==> config.mk <==
export PLATFORM = ihp-sg13g2
export DESIGN_NAME = sdram_arbiter
export DESIGN_NICKNAME = d
export VERILOG_FILES = /design/src/rtl/sdram_arbiter.sv
export SDC_FILE = /design/constraint.sdc
export NUM_CORES = 1
export LEC_CHECK = 0
export ABC_CLOCK_PERIOD_IN_PS = 1200
export BUFFER_PORTS_ARGS = -buffer_cell sg13g2_buf_4
export CAP_MARGIN = 20
export CELL_PAD_IN_SITES_DETAIL_PLACEMENT = 1
export CELL_PAD_IN_SITES_GLOBAL_PLACEMENT = 1
export CORE_MARGIN = 24
export CORE_UTILIZATION = 40
export DETAILED_ROUTE_END_ITERATION = 8
export GPL_ROUTABILITY_DRIVEN = 0
export PLACE_DENSITY_LB_ADDON = 0.1
export SLEW_MARGIN = 40
export SYNTH_ARGS = -nofsm -noshare
export SYNTH_HDL_FRONTEND = slang
export SYNTH_SLANG_ARGS = --single-unit
==> constraint.sdc <==
create_clock -name clk -period 1.2 [get_ports clk]
set_input_delay 0.18 -clock clk [delete_from_list [all_inputs] [get_ports clk]]
set_output_delay 0.18 -clock clk [all_outputs]
set_load 0.005 [all_outputs]
==> src/rtl/sdram_arbiter.sv <==
// sdram_arbiter: round-robin arbiter sharing one SDRAM host port between masters A and B
module sdram_arbiter #(
    parameter int ADDR_W     = 24,
    parameter int DATA_W     = 16,
    parameter int RD_TIMEOUT = 64
) (
    input  logic              clk,
    input  logic              rst,
    input  logic [ADDR_W-1:0] a_addr,
    input  logic [DATA_W-1:0] a_wr_data,
    input  logic              a_wr_en,
    input  logic              a_rd_en,
    output logic              a_ack,
    output logic [DATA_W-1:0] a_rd_data,
    output logic              a_err,
    input  logic [ADDR_W-1:0] b_addr,
    input  logic [DATA_W-1:0] b_wr_data,
    input  logic              b_wr_en,
    input  logic              b_rd_en,
    output logic              b_ack,
    output logic [DATA_W-1:0] b_rd_data,
    output logic              b_err,
    output logic [ADDR_W-1:0] ram_addr,
    output logic [DATA_W-1:0] ram_wr_data,
    output logic              ram_wr_en,
    output logic              ram_rd_en,
    input  logic              ram_busy,
    input  logic              ram_rd_ready,
    input  logic [DATA_W-1:0] ram_rd_data,
    output logic              owner
);
    typedef enum logic [1:0] {IDLE, ISSUE, WAIT_RD, DONE} state_t;
    localparam logic [7:0] TMO = 8'(RD_TIMEOUT - 1);

    state_t            r_state, w_next;
    logic              r_owner, r_ptr, r_wr, r_err;
    logic [7:0]        r_cnt;
    logic [ADDR_W-1:0] r_addr;
    logic [DATA_W-1:0] r_wr_data, r_a_rd_data, r_b_rd_data;
    logic              w_a_req, w_b_req, w_pick, w_timeout, w_rd_done;
    logic [DATA_W-1:0] w_rd_val;

    assign w_a_req   = a_wr_en | a_rd_en;
    assign w_b_req   = b_wr_en | b_rd_en;
    assign w_pick    = (w_a_req & w_b_req) ? r_ptr : w_b_req;
    assign w_timeout = r_cnt == TMO;
    assign w_rd_done = r_state == WAIT_RD && (ram_rd_ready || w_timeout);
    assign w_rd_val  = ram_rd_ready ? ram_rd_data : '0;

    assign ram_addr    = r_addr;
    assign ram_wr_data = r_wr_data;
    assign ram_wr_en   = r_state == ISSUE && !ram_busy && r_wr;
    assign ram_rd_en   = r_state == ISSUE && !ram_busy && !r_wr;
    assign a_ack       = r_state == DONE && !r_owner;
    assign b_ack       = r_state == DONE && r_owner;
    assign a_err       = a_ack & r_err;
    assign b_err       = b_ack & r_err;
    assign a_rd_data   = r_a_rd_data;
    assign b_rd_data   = r_b_rd_data;
    assign owner       = r_owner;

    // state register
    always_ff @(posedge clk)
        r_state <= rst ? IDLE : w_next;

    // next-state: grant, wait for a free downstream port, wait for read data, acknowledge
    always_comb begin
        w_next = r_state;
        case (r_state)
            IDLE:    w_next = (w_a_req | w_b_req) ? ISSUE : IDLE;
            ISSUE:   w_next = ram_busy ? ISSUE : (r_wr ? DONE : WAIT_RD);
            WAIT_RD: w_next = w_rd_done ? DONE : WAIT_RD;
            default: w_next = IDLE;
        endcase
    end

    // grant latch, timeout counter, read-data capture and round-robin pointer
    always_ff @(posedge clk) begin
        if (rst) begin
            r_owner     <= 1'b0;
            r_ptr       <= 1'b0;
            r_wr        <= 1'b0;
            r_err       <= 1'b0;
            r_cnt       <= '0;
            r_addr      <= '0;
            r_wr_data   <= '0;
            r_a_rd_data <= '0;
            r_b_rd_data <= '0;
        end else begin
            if (r_state == IDLE && (w_a_req | w_b_req)) begin
                r_owner   <= w_pick;
                r_addr    <= w_pick ? b_addr : a_addr;
                r_wr_data <= w_pick ? b_wr_data : a_wr_data;
                r_wr      <= w_pick ? b_wr_en : a_wr_en;
                r_err     <= 1'b0;
            end
            if (r_state == ISSUE)
                r_cnt <= '0;
            if (r_state == WAIT_RD && !w_rd_done)
                r_cnt <= r_cnt + 8'd1;
            if (w_rd_done) begin
                r_err <= !ram_rd_ready;
                if (r_owner)
                    r_b_rd_data <= w_rd_val;
                else
                    r_a_rd_data <= w_rd_val;
            end
            if (r_state == DONE)
                r_ptr <= ~r_owner;
        end
    end
endmodule
==> results.sh, run 1 <==
export IMPL_antenna_found_initial=0
export IMPL_post_route_min_period_ps=1140
export IMPL_setup_viol_count_final=0
export IMPL_dieArea_mm2=0.0394
export IMPL_die_w_um=198
export IMPL_yosysUniqueCellTypes=32
export IMPL_drc=0
export IMPL_layout_drive_gt1_share_pct=27.9
export IMPL_yosysTopAreaCell="dfrbpq_1"
export IMPL_dp_hpwl_um=21800
export IMPL_clk_pin_slew_ps=30
export IMPL_min_to="ram_wr_data[15]"
export IMPL_status="complete, but fails checks"
export IMPL_slew_viol_final=0
export IMPL_grt_setup_unrepaired="yes"
export IMPL_worstHoldStart="a_wr_data[15]"
export IMPL_internal_power_w=0.00694
export IMPL_path_cells="buf_8, and3_2, and2_1, buf_4"
export IMPL_grt_pass1_wl_um=39500
export IMPL_grt_pass1_vias=5514
export IMPL_cts_root_buf="buf_8"
export IMPL_ant_nets=0
export IMPL_cp_start_kind="flop"
export IMPL_reg2reg_to="a_rd_data[8]"
export IMPL_slowest_stage="dfrbpq_2"
export IMPL_vias=5043
export IMPL_switching_share_pct=19.6
export IMPL_synth_compound_area_share_pct=22.5
export IMPL_num_io_pins=183
export IMPL_required_ps=1020
export IMPL_yosysWarnings=1
export IMPL_dp_cells=868
export IMPL_grt_total_usage_pct=8.86
export IMPL_synth_seq_cells=86
export IMPL_reg2reg_slack_ps=90
export IMPL_clockPowerShare_pct=34.3
export IMPL_fin_nets=1000
export IMPL_critPathKind="reg -> out"
export IMPL_yosys_top_cells_area="dfrbpq_1 47%, a21oi_1 9.0%, o21ai_1 6.7%, a22oi_1 5.2%, and2_1 4.8%"
export IMPL_p_per_area_mw_per_mm2=657
export IMPL_finalNonFillerCells=904
export IMPL_grt_overflow=0
export IMPL_yosys_mux_area_fraction_pct=0
export IMPL_dpl_cell_area_mm2=0.0122
export IMPL_clk_latency_ps=290
export IMPL_relSlewSlack_pct=86.6
export IMPL_fanout_violations=1
export IMPL_syn_area_per_cell_um2=15.8
export IMPL_fin_skew_ps=5.16
export IMPL_violations="fanout limit"
export IMPL_std_cell_rows=39
export IMPL_die_y_um=198
export IMPL_nWellTaps=0
export IMPL_leakagePower_nw=574
export IMPL_cts_tree="done"
export IMPL_synth_comb_area_leader="compound AO/OA/AOI/OAI gates"
export IMPL_min_path_cells=3
export IMPL_synth_simple_area_share_pct=20.4
export IMPL_crit_buf_inv=2
export IMPL_p_comb_share_pct=15.5
export IMPL_grt_max_degree=17
export IMPL_drt_total_wl_um=26100
export IMPL_r2r_cells=6
export IMPL_drt_initial_drc_count=270
export IMPL_start_util_pct=40.9
export IMPL_cp_slowest_stage_delay_ps=220
export IMPL_fill_cells=1517
export IMPL_numCtsBuffers=17
export IMPL_finalHoldViolCount=0
export IMPL_core_area_mm2=0.0221
export IMPL_cts_buffer_depth=2
export IMPL_fmax_mhz=874
export IMPL_synth_top_area_share_pct=46.6
export IMPL_dr_pass1_iters=4
export IMPL_vdd_drop_max_v=0.0109
export IMPL_power_switching_w=0.00169
export IMPL_final_cell_area_mm2=0.0131
export IMPL_r2r_start="r_cnt[1]"
export IMPL_viasPerCell=5.58
export IMPL_yosysSeqAreaShare_pct=46.6
export IMPL_max_cap_violations=0
export IMPL_syn_area_mm2=0.00905
export IMPL_htree_levels=4
export IMPL_synth_xor_area_share_pct=0
export IMPL_syn2layout_area_growth_pct=45.2
export IMPL_final_period_utilization_pct=95.3
export IMPL_clkSinkCount=86
export IMPL_crit_family="simple AND/OR/NAND/NOR gates"
export IMPL_cts_hold_buf=0
export IMPL_path_max_fanout=6
export IMPL_diodes=0
export IMPL_pwr_share_seq_pct=50.2
export IMPL_portBuffers=182
export IMPL_wl_per_cell_um=28.9
export IMPL_min_path_type="in -> reg"
export IMPL_worstMarginPinSlew_ps=336
export IMPL_cp_arrival_ps=960
export IMPL_synthCells=571
export IMPL_worstSetupEndpointType="output pin"
-- registers in the layout (all words and copies together), names as in the netlist --
name         flops
a_rd_data       16
owner            1
b_rd_data       16
ram_wr_data     16
r_ptr            1
r_cnt            8
r_wr             1
r_state          2
ram_addr        24
r_err            1
-- synth_stat cells --
master	instances
and3_1	2
a21oi_1	90
nand2_1	22
buf_4	14
buf_16	1
nand2b_1	4
a21o_1	2
buf_8	16
and3_2	1
buf_1	13
dfrbpq_1	86
nor2b_1	2
nand3b_1	19
nor3_1	25
tiehi	1
or3_1	1
nand3_1	25
nor2_1	37
and4_1	2
nor2_2	1
inv_2	3
nand2b_2	1
a21oi_2	8
a22oi_1	43
inv_1	5
or2_1	4
nor2b_2	2
and2_1	48
nor4_1	3
nand4_1	3
o21ai_1	67
buf_2	20
-- power by group through the flow --
stage / Clock (W) / Combinational (W) / Sequential, W
CTS: 0.00301 / 0.00132 / 0.00433
detailed placement: 0 / 0.00130 / 0.00436
finish: 0.00296 / 0.00134 / 0.00433
global route: 0.00311 / 0.00148 / 0.00435
global placement: 0 / 0.00125 / 0.00436
floorplan: 0 / 0.000660 / 0.00433
-- final cells by class --
cell class	count	area, um2	share of cell area [%]
multi-input cells	412	3900	29.7
repair buffers	285	3540	27.0
clock inverters	10	54.4	0.414
flip-flops and latches	86	4220	32.1
inverters	8	50.8	0.387
tie cells	86	624	4.75
clock buffers	17	749	5.70
-- worst max-delay path by stage --
| stage | cells after the start | to | from | slack (ps) |
|---|---|---|---|---|
| after floorplan | 7 | a_rd_data[4] | r_cnt[1] | 230 |
| after global placement | 7 | ram_addr[22] | a_wr_en | 30 |
| after detailed placement | 7 | ram_addr[22] | a_wr_en | -80 |
| after CTS | 4 | b_err | r_state[1] | 4 |
| after global routing | 5 | a_err | r_state[1] | -10 |
| final | 4 | b_err | r_state[1] | 60 |
-- placed cells by master (no fill, tap or decap), types with 2 or more instances in the layout --
master,netlist,final
buf_4,14,187
a21oi_1,90,90
tiehi,1,86
dfrbpq_1,86,84
buf_1,13,74
o21ai_1,67,67
and2_1,48,47
a22oi_1,43,43
nor2_1,37,37
nand3_1,25,25
nand2_1,22,22
nor3_1,25,22
nand3b_1,19,19
buf_2,20,19
buf_16,1,16
inv_1,5,14
a21oi_2,8,8
buf_8,16,6
inv_2,3,4
or2_1,4,4
nand2b_1,4,4
nor3_2,0,3
nand4_1,3,3
nor4_1,3,3
and3_2,1,2
nor2b_2,2,2
nor2b_1,2,2
and4_1,2,2
a21o_1,2,2
dfrbpq_2,0,2
-- per-layer routing --
metal | wire, um | part of all wire (%) | global-route usage, %
Metal5 | 0 | 0 | 0
Metal4 | 423 | 1.6 | 0.0565
Metal3 | 11000 | 42 | 13.5
Metal2 | 14700 | 56 | 23.0
-- through the flow --
| stage | hold WS [ps] | util, % | setup WS (ps) | TNS [ps] | total power [W] |
|---|---|---|---|---|---|
| after floorplan | 289 | - | 234 | 0 | 0.00499 |
| after global placement | 308 | 55.0 | 31.9 | 0 | 0.00560 |
| after detailed placement | 318 | 55.0 | -79.1 | -712 | 0.00566 |
| after CTS | 93.7 | 58.8 | 3.79 | 0 | 0.00866 |
| after global routing | 87.8 | 59.3 | -11.0 | -23.2 | 0.00894 |
| final | 108 | 59.3 | 56.0 | 0 | 0.00863 |
-- worst min-delay path: cells and delay by family --
family / cells / cell delay, ps
AO/OA/AOI/OAI: 2 / 130
buffers and inverters: 1 / 60
-- cells by family (layout without fill, tap and decap cells) --
| group | after synthesis | after routing |
|---|---|---|
| DFF | 86 | 86 |
| and+or+nand+nor | 202 | 202 |
| buffers and inverters | 72 | 320 |
| other | 1 | 86 |
| AOI/OAI and AO/OA | 210 | 210 |
-- what timing repair did --
action                     4_1_cts  5_1_grt
pin swaps                        1        3
setup buffers                    2        7
setup endpoints to repair        6       19
resized for setup                8       14
Note: power is estimated with default switching activity, not from simulation.
==> inputs of run 2 (changes only) <==
--- a/config.mk
+++ b/config.mk
@@ -8,13 +8,11 @@
 export ABC_CLOCK_PERIOD_IN_PS = 1200
 export BUFFER_PORTS_ARGS = -buffer_cell sg13g2_buf_4
 export CAP_MARGIN = 20
-export CELL_PAD_IN_SITES_DETAIL_PLACEMENT = 1
-export CELL_PAD_IN_SITES_GLOBAL_PLACEMENT = 1
 export CORE_MARGIN = 24
-export CORE_UTILIZATION = 40
+export CORE_UTILIZATION = 47
 export DETAILED_ROUTE_END_ITERATION = 8
 export GPL_ROUTABILITY_DRIVEN = 0
-export PLACE_DENSITY_LB_ADDON = 0.1
+export PLACE_DENSITY = 0.75
 export SLEW_MARGIN = 40
 export SYNTH_ARGS = -nofsm -noshare
 export SYNTH_HDL_FRONTEND = slang
==> run 2 against run 1 <==
- the run still ends with fanout limit unresolved
- via count up 3.6%
- core utilization up 11 points
- cell count up 0.44%
- critical path type unchanged
- critical endpoint is now ram_wr_en
- largest cell class unchanged
==> results.sh, run 2 (synthesis results as in run 1) <==
export IMPL_status="complete, but fails checks"
export IMPL_violations="fanout limit"
export IMPL_fmax_mhz=871
export IMPL_start_util_pct=47.9
export IMPL_min_path_cells=2
export IMPL_die_y_um=187
export IMPL_reg2reg_to="b_rd_data[4]"
export IMPL_final_common_cell="buf_4"
export IMPL_dp_hpwl_um=20700
export IMPL_portBuffers=182
export IMPL_grt_pass1_vias=5320
export IMPL_ant_nets=0
export IMPL_post_route_min_period_ps=1150
export IMPL_grt_total_usage_pct=9.66
export IMPL_setup_viol_count_final=0
export IMPL_clkSinkCount=86
export IMPL_dpl_cell_area_mm2=0.0123
export IMPL_final_cell_mix="186 x buf_4, 90 x a21oi_1, 86 x tiehi, 83 x dfrbpq_1, 74 x buf_1"
export IMPL_r2r_cells=6
export IMPL_finalPower_w=0.00865
export IMPL_slew_viol_final=0
export IMPL_grt_pass1_wl_um=37700
export IMPL_leakagePower_nw=461
export IMPL_fin_skew_ps=5.08
export IMPL_cts_root_buf="buf_8"
export IMPL_std_cell_rows=36
export IMPL_finalNonFillerCells=908
export IMPL_finalHoldViolCount=0
export IMPL_r2r_start="r_cnt[1]"
export IMPL_min_to="b_rd_data[14]"
export IMPL_min_path_type="in -> reg"
export IMPL_worstSetupEndpointType="output pin"
export IMPL_diodes=0
export IMPL_vdd_drop_max_v=0.00913
export IMPL_drc=0
export IMPL_relSlewSlack_pct=86.9
export IMPL_max_cap_violations=0
export IMPL_fin_nets=1004
export IMPL_fill_cells=912
export IMPL_drt_total_wl_um=25000
export IMPL_clk_pin_slew_ps=30
export IMPL_syn2layout_area_growth_pct=46.3
export IMPL_vias=5225
export IMPL_final_core_util_pct=70.1
export IMPL_final_cell_area_mm2=0.0132
export IMPL_htree_levels=4
export IMPL_die_w_um=187
export IMPL_whs_ps=41.8
export IMPL_largest_register_ffs=24
export IMPL_grt_overflow=0
export IMPL_routed_top_layer="Metal4"
export IMPL_cp_slowest_stage_delay_ps=210
export IMPL_dr_pass1_iters=5
export IMPL_cp_start_kind="flop"
export IMPL_path_cells="buf_1, nand2b_2, nor3_2, buf_4"
export IMPL_cts_tree="done"
export IMPL_final_period_utilization_pct=95.7
export IMPL_nWellTaps=0
export IMPL_worstMarginPinSlew_ps=328
export IMPL_dieArea_mm2=0.0349
export IMPL_layout_drive_gt1_share_pct=28.2
export IMPL_grt_max_degree=17
export IMPL_clk_latency_ps=290
export IMPL_reg2reg_slack_ps=80
export IMPL_num_io_pins=183
export IMPL_fanout_violations=1
export IMPL_antenna_found_initial=0
export IMPL_dr_wl_metal4_um=620
export IMPL_dp_cells=870
export IMPL_p_per_area_mw_per_mm2=654
export IMPL_cts_buffer_depth=2
export IMPL_path_max_fanout=5
export IMPL_core_area_mm2=0.0189
export IMPL_slowest_stage="dfrbpq_2"
export IMPL_required_ps=1020
export IMPL_wl_metal2_um=13700
export IMPL_cp_arrival_ps=970
export IMPL_drt_initial_drc_count=239
export IMPL_wl_per_cell_um=27.5
export IMPL_numCtsBuffers=17
export IMPL_critPathKind="reg -> out"
export IMPL_viasPerCell=5.75
export IMPL_dr_wl_metal3_um=10600
export IMPL_worstHoldStart="rst"
[run 2: cell count changes in the layout (fill, tap and decap cells not counted), sizes merged]
cell and change:
buf +4
[run 2: worst max path at each step]
stage | from | endpoint | slack [ps]
floorplan | r_cnt[1] | a_rd_data[4] | 230
global placement | a_wr_en | ram_addr[7] | 60
detailed placement | a_wr_en | ram_wr_data[6] | -80
CTS | r_state[0] | a_err | -5
global route | r_state[0] | a_ack | -10
finish | r_state[1] | ram_wr_en | 50
[run 2: stage by stage]
step	TNS, ps	worst slack, ps
after floorplan	0	234
after global placement	0	60.4
after detailed placement	-775	-78.9
after CTS	-4.72	-4.72
after global routing	-24.3	-11.3
final	0	51.9
[run 2: critical path: cells and delay by family, from the launching register on]
family	cells	cell delay (ps)
buf+inv	2	230
flops	1	210
simple gates	2	240
[run 2: area by class of cell]
type,instances,area [um2],share of cell area [%]
sequential,86,4220,31.9
multi-input combinational,412,3920,29.6
timing repair buffer,289,3630,27.4
clock buffer,17,749,5.66
tie,86,624,4.71
clock inverter,10,54.4,0.411
inverter,8,49.0,0.370
[run 2: timing repair]
item	in CTS	in global routing
resized for setup	6	9
setup buffers	2	10
pin swaps	0	1
setup endpoints to repair	7	28
hold buffers	0	0
[run 2: power breakdown]
group	switching [W]	internal, W
clock network	0.000925	0.00202
logic	0.000653	0.000723
registers	0.000119	0.00422
[run 2: per-layer routing]
layer | track usage (%) | up-vias
Metal4 | 0.183 | 0
Metal1 | - | 2671
Metal2 | 25.2 | 2421
Metal5 | 0 | -
Metal3 | 14.5 | 133
==> inputs of run 3 (changes only) <==
--- a/config.mk
+++ b/config.mk
@@ -12,7 +12,7 @@
 export CORE_UTILIZATION = 47
 export DETAILED_ROUTE_END_ITERATION = 8
 export GPL_ROUTABILITY_DRIVEN = 0
-export PLACE_DENSITY = 0.75
+export PLACE_DENSITY = 0.83
 export SLEW_MARGIN = 40
 export SYNTH_ARGS = -nofsm -noshare
 export SYNTH_HDL_FRONTEND = slang
==> run 3 against run 2 <==
- the flow still finishes with violations (fanout limit)
- fmax shrank 0.55%
- routed wire length shrank 4.2%
- clock-buffer cell count is the same
- combinational power shrank 7%
- global-route usage shrank 0.23 points
- register-to-register slack lost 20 ps
- critical path depth grew 1
- clock skew is essentially flat
- critical path type unchanged
- largest cell class unchanged
- highest routed layer unchanged
==> results.sh, run 3 (synthesis results as in run 1) <==
export IMPL_status="complete, but fails checks"
export IMPL_violations="fanout limit"
export IMPL_relSlewSlack_pct=90.7
export IMPL_required_ps=1020
export IMPL_final_cell_mix="189 x buf_4, 90 x a21oi_1, 86 x tiehi, 84 x dfrbpq_1, 67 x o21ai_1"
export IMPL_path_cells="buf_2, inv_1, nor3_2, and2_1, buf_4"
export IMPL_cts_root_buf="buf_8"
export IMPL_fin_skew_ps=5.08
export IMPL_dr_pass1_iters=4
export IMPL_setup_slack_ps=45.6
export IMPL_grt_total_usage_pct=9.42
export IMPL_clkSinkCount=86
export IMPL_clk_pin_slew_ps=30
export IMPL_htree_levels=4
export IMPL_r2r_cells=6
export IMPL_fill_cells=908
export IMPL_setup_viol_count_final=0
export IMPL_multi_input_area_mm2=0.00389
export IMPL_min_path_cells=3
export IMPL_core_area_mm2=0.0189
export IMPL_worstMarginPinSlew_ps=234
export IMPL_slew_viol_final=0
export IMPL_whs_ps=117
export IMPL_drc=0
export IMPL_final_core_util_pct=68.8
export IMPL_slowest_stage="dfrbpq_2"
export IMPL_finalHoldViolCount=0
export IMPL_r2r_start="r_cnt[1]"
export IMPL_finalNonFillerCells=888
export IMPL_grt_pass1_wl_um=36400
export IMPL_diodes=0
export IMPL_layout_drive_gt1_share_pct=27.9
export IMPL_std_cell_rows=36
export IMPL_vias=5048
export IMPL_viasPerCell=5.68
export IMPL_nWellTaps=0
export IMPL_dp_hpwl_um=20000
export IMPL_ant_nets=0
export IMPL_reg2reg_slack_ps=60
export IMPL_min_to="ram_addr[5]"
export IMPL_drt_initial_drc_count=364
export IMPL_crit_buf_inv=3
export IMPL_dp_slack_ps=-29.1
export IMPL_syn2layout_area_growth_pct=43.6
export IMPL_grt_max_degree=17
export IMPL_seqCellArea_mm2=0.00422
export IMPL_die_y_um=187
export IMPL_dp_cells=858
export IMPL_worstSetupEndpointType="output pin"
export IMPL_dieArea_mm2=0.0349
export IMPL_vdd_drop_max_v=0.00845
export IMPL_critPathKind="reg -> out"
export IMPL_cp_arrival_ps=970
export IMPL_num_io_pins=183
export IMPL_portBuffers=182
export IMPL_p_per_area_mw_per_mm2=658
export IMPL_largest_register_ffs=24
export IMPL_min_path_type="in -> reg"
export IMPL_grt_setup_unrepaired="yes"
export IMPL_worstHoldStart="a_addr[5]"
export IMPL_grt_pass1_vias=5096
export IMPL_cts_buffer_depth=2
export IMPL_max_cap_violations=0
export IMPL_cp_slowest_stage_delay_ps=220
export IMPL_antenna_found_initial=0
export IMPL_grt_overflow=0
export IMPL_fanout_violations=1
export IMPL_start_util_pct=47.9
export IMPL_cp_start_kind="flop"
export IMPL_reg2reg_to="b_rd_data[5]"
export IMPL_fin_nets=984
export IMPL_numCtsBuffers=17
export IMPL_post_route_min_period_ps=1150
export IMPL_final_common_cell="buf_4"
export IMPL_die_w_um=187
export IMPL_leakagePower_nw=473
export IMPL_cts_tree="done"
export IMPL_drt_total_wl_um=23900
export IMPL_wl_per_cell_um=27.0
export IMPL_path_max_fanout=6
export IMPL_fmax_mhz=866
export IMPL_final_period_utilization_pct=96.2
export IMPL_clk_latency_ps=300
export IMPL_crit_family="buffers and inverters"
==> run 3: cell count changes in the layout (fill, tap and decap cells not counted) <==
cell / before / now
buf_8: 10 / 4
dfrbpq_2: 3 / 2
buf_1: 74 / 58
nor3_1: 20 / 23
buf_4: 186 / 189
nor3_2: 5 / 2
buf_2: 20 / 19
dfrbpq_1: 83 / 84
==> run 3: where the power goes <==
group          total, W  switching, W  internal [W]
logic           0.00129      0.000620      0.000670
clock network   0.00292      0.000906       0.00202
registers       0.00434      0.000119       0.00422
total           0.00855       0.00164       0.00690
==> run 3: worst max-delay path by stage <==
stage,depth (start not counted),end,from,slack (ps)
finish,5,a_err,r_state[1],50
global route,5,a_err,r_state[1],-40
CTS,4,b_err,r_state[1],10
detailed placement,7,ram_addr[4],a_wr_en,-30
global placement,7,ram_addr[4],a_wr_en,90
floorplan,7,a_rd_data[4],r_cnt[1],230
==> run 3: repair_timing <==
item,in CTS,in global routing
hold buffers,0,0
gates resized for setup,5,6
setup endpoints to repair,5,9
setup buffers,1,2
gates cloned,0,0
pin swaps,0,2
==> run 3: routing by layer <==
metal / wire, um / GRT usage, % / share of wire, % / up-vias
Metal2: 12900 / 25.1 / 54 / 2267
Metal3: 10000 / 13.8 / 42 / 149
Metal5: 0 / 0 / 0 / -
Metal1: - / - / - / 2632
Metal4: 973 / 0.0653 / 4.1 / 0
==> run 3: worst min-delay path: cells and delay by family <==
kind / cells / cell delay, ps
buf+inv: 1 / 60
compound gates: 2 / 140
==> run 3: layout make-up <==
type                            count  area share, %
Clock buffer                       17           5.77
Clock inverter                     10          0.419
Inverter                            8          0.377
Multi-Input combinational cell    412           30.0
Sequential cell                    86           32.4
Tie cell                           86           4.80
Timing Repair Buffer              269           26.2
==> run 3: metrics by stage <==
stage          setup TNS (ps)  area [um2]  power (W)
3_5_place_dp            -70.5       12100    0.00562
4_1_cts                     0       12900    0.00858
3_3_place_gp                0       12100    0.00557
5_1_grt                 -43.6       13000    0.00884
6_report                    0       13000    0.00855
2_1_floorplan               0        9670    0.00499
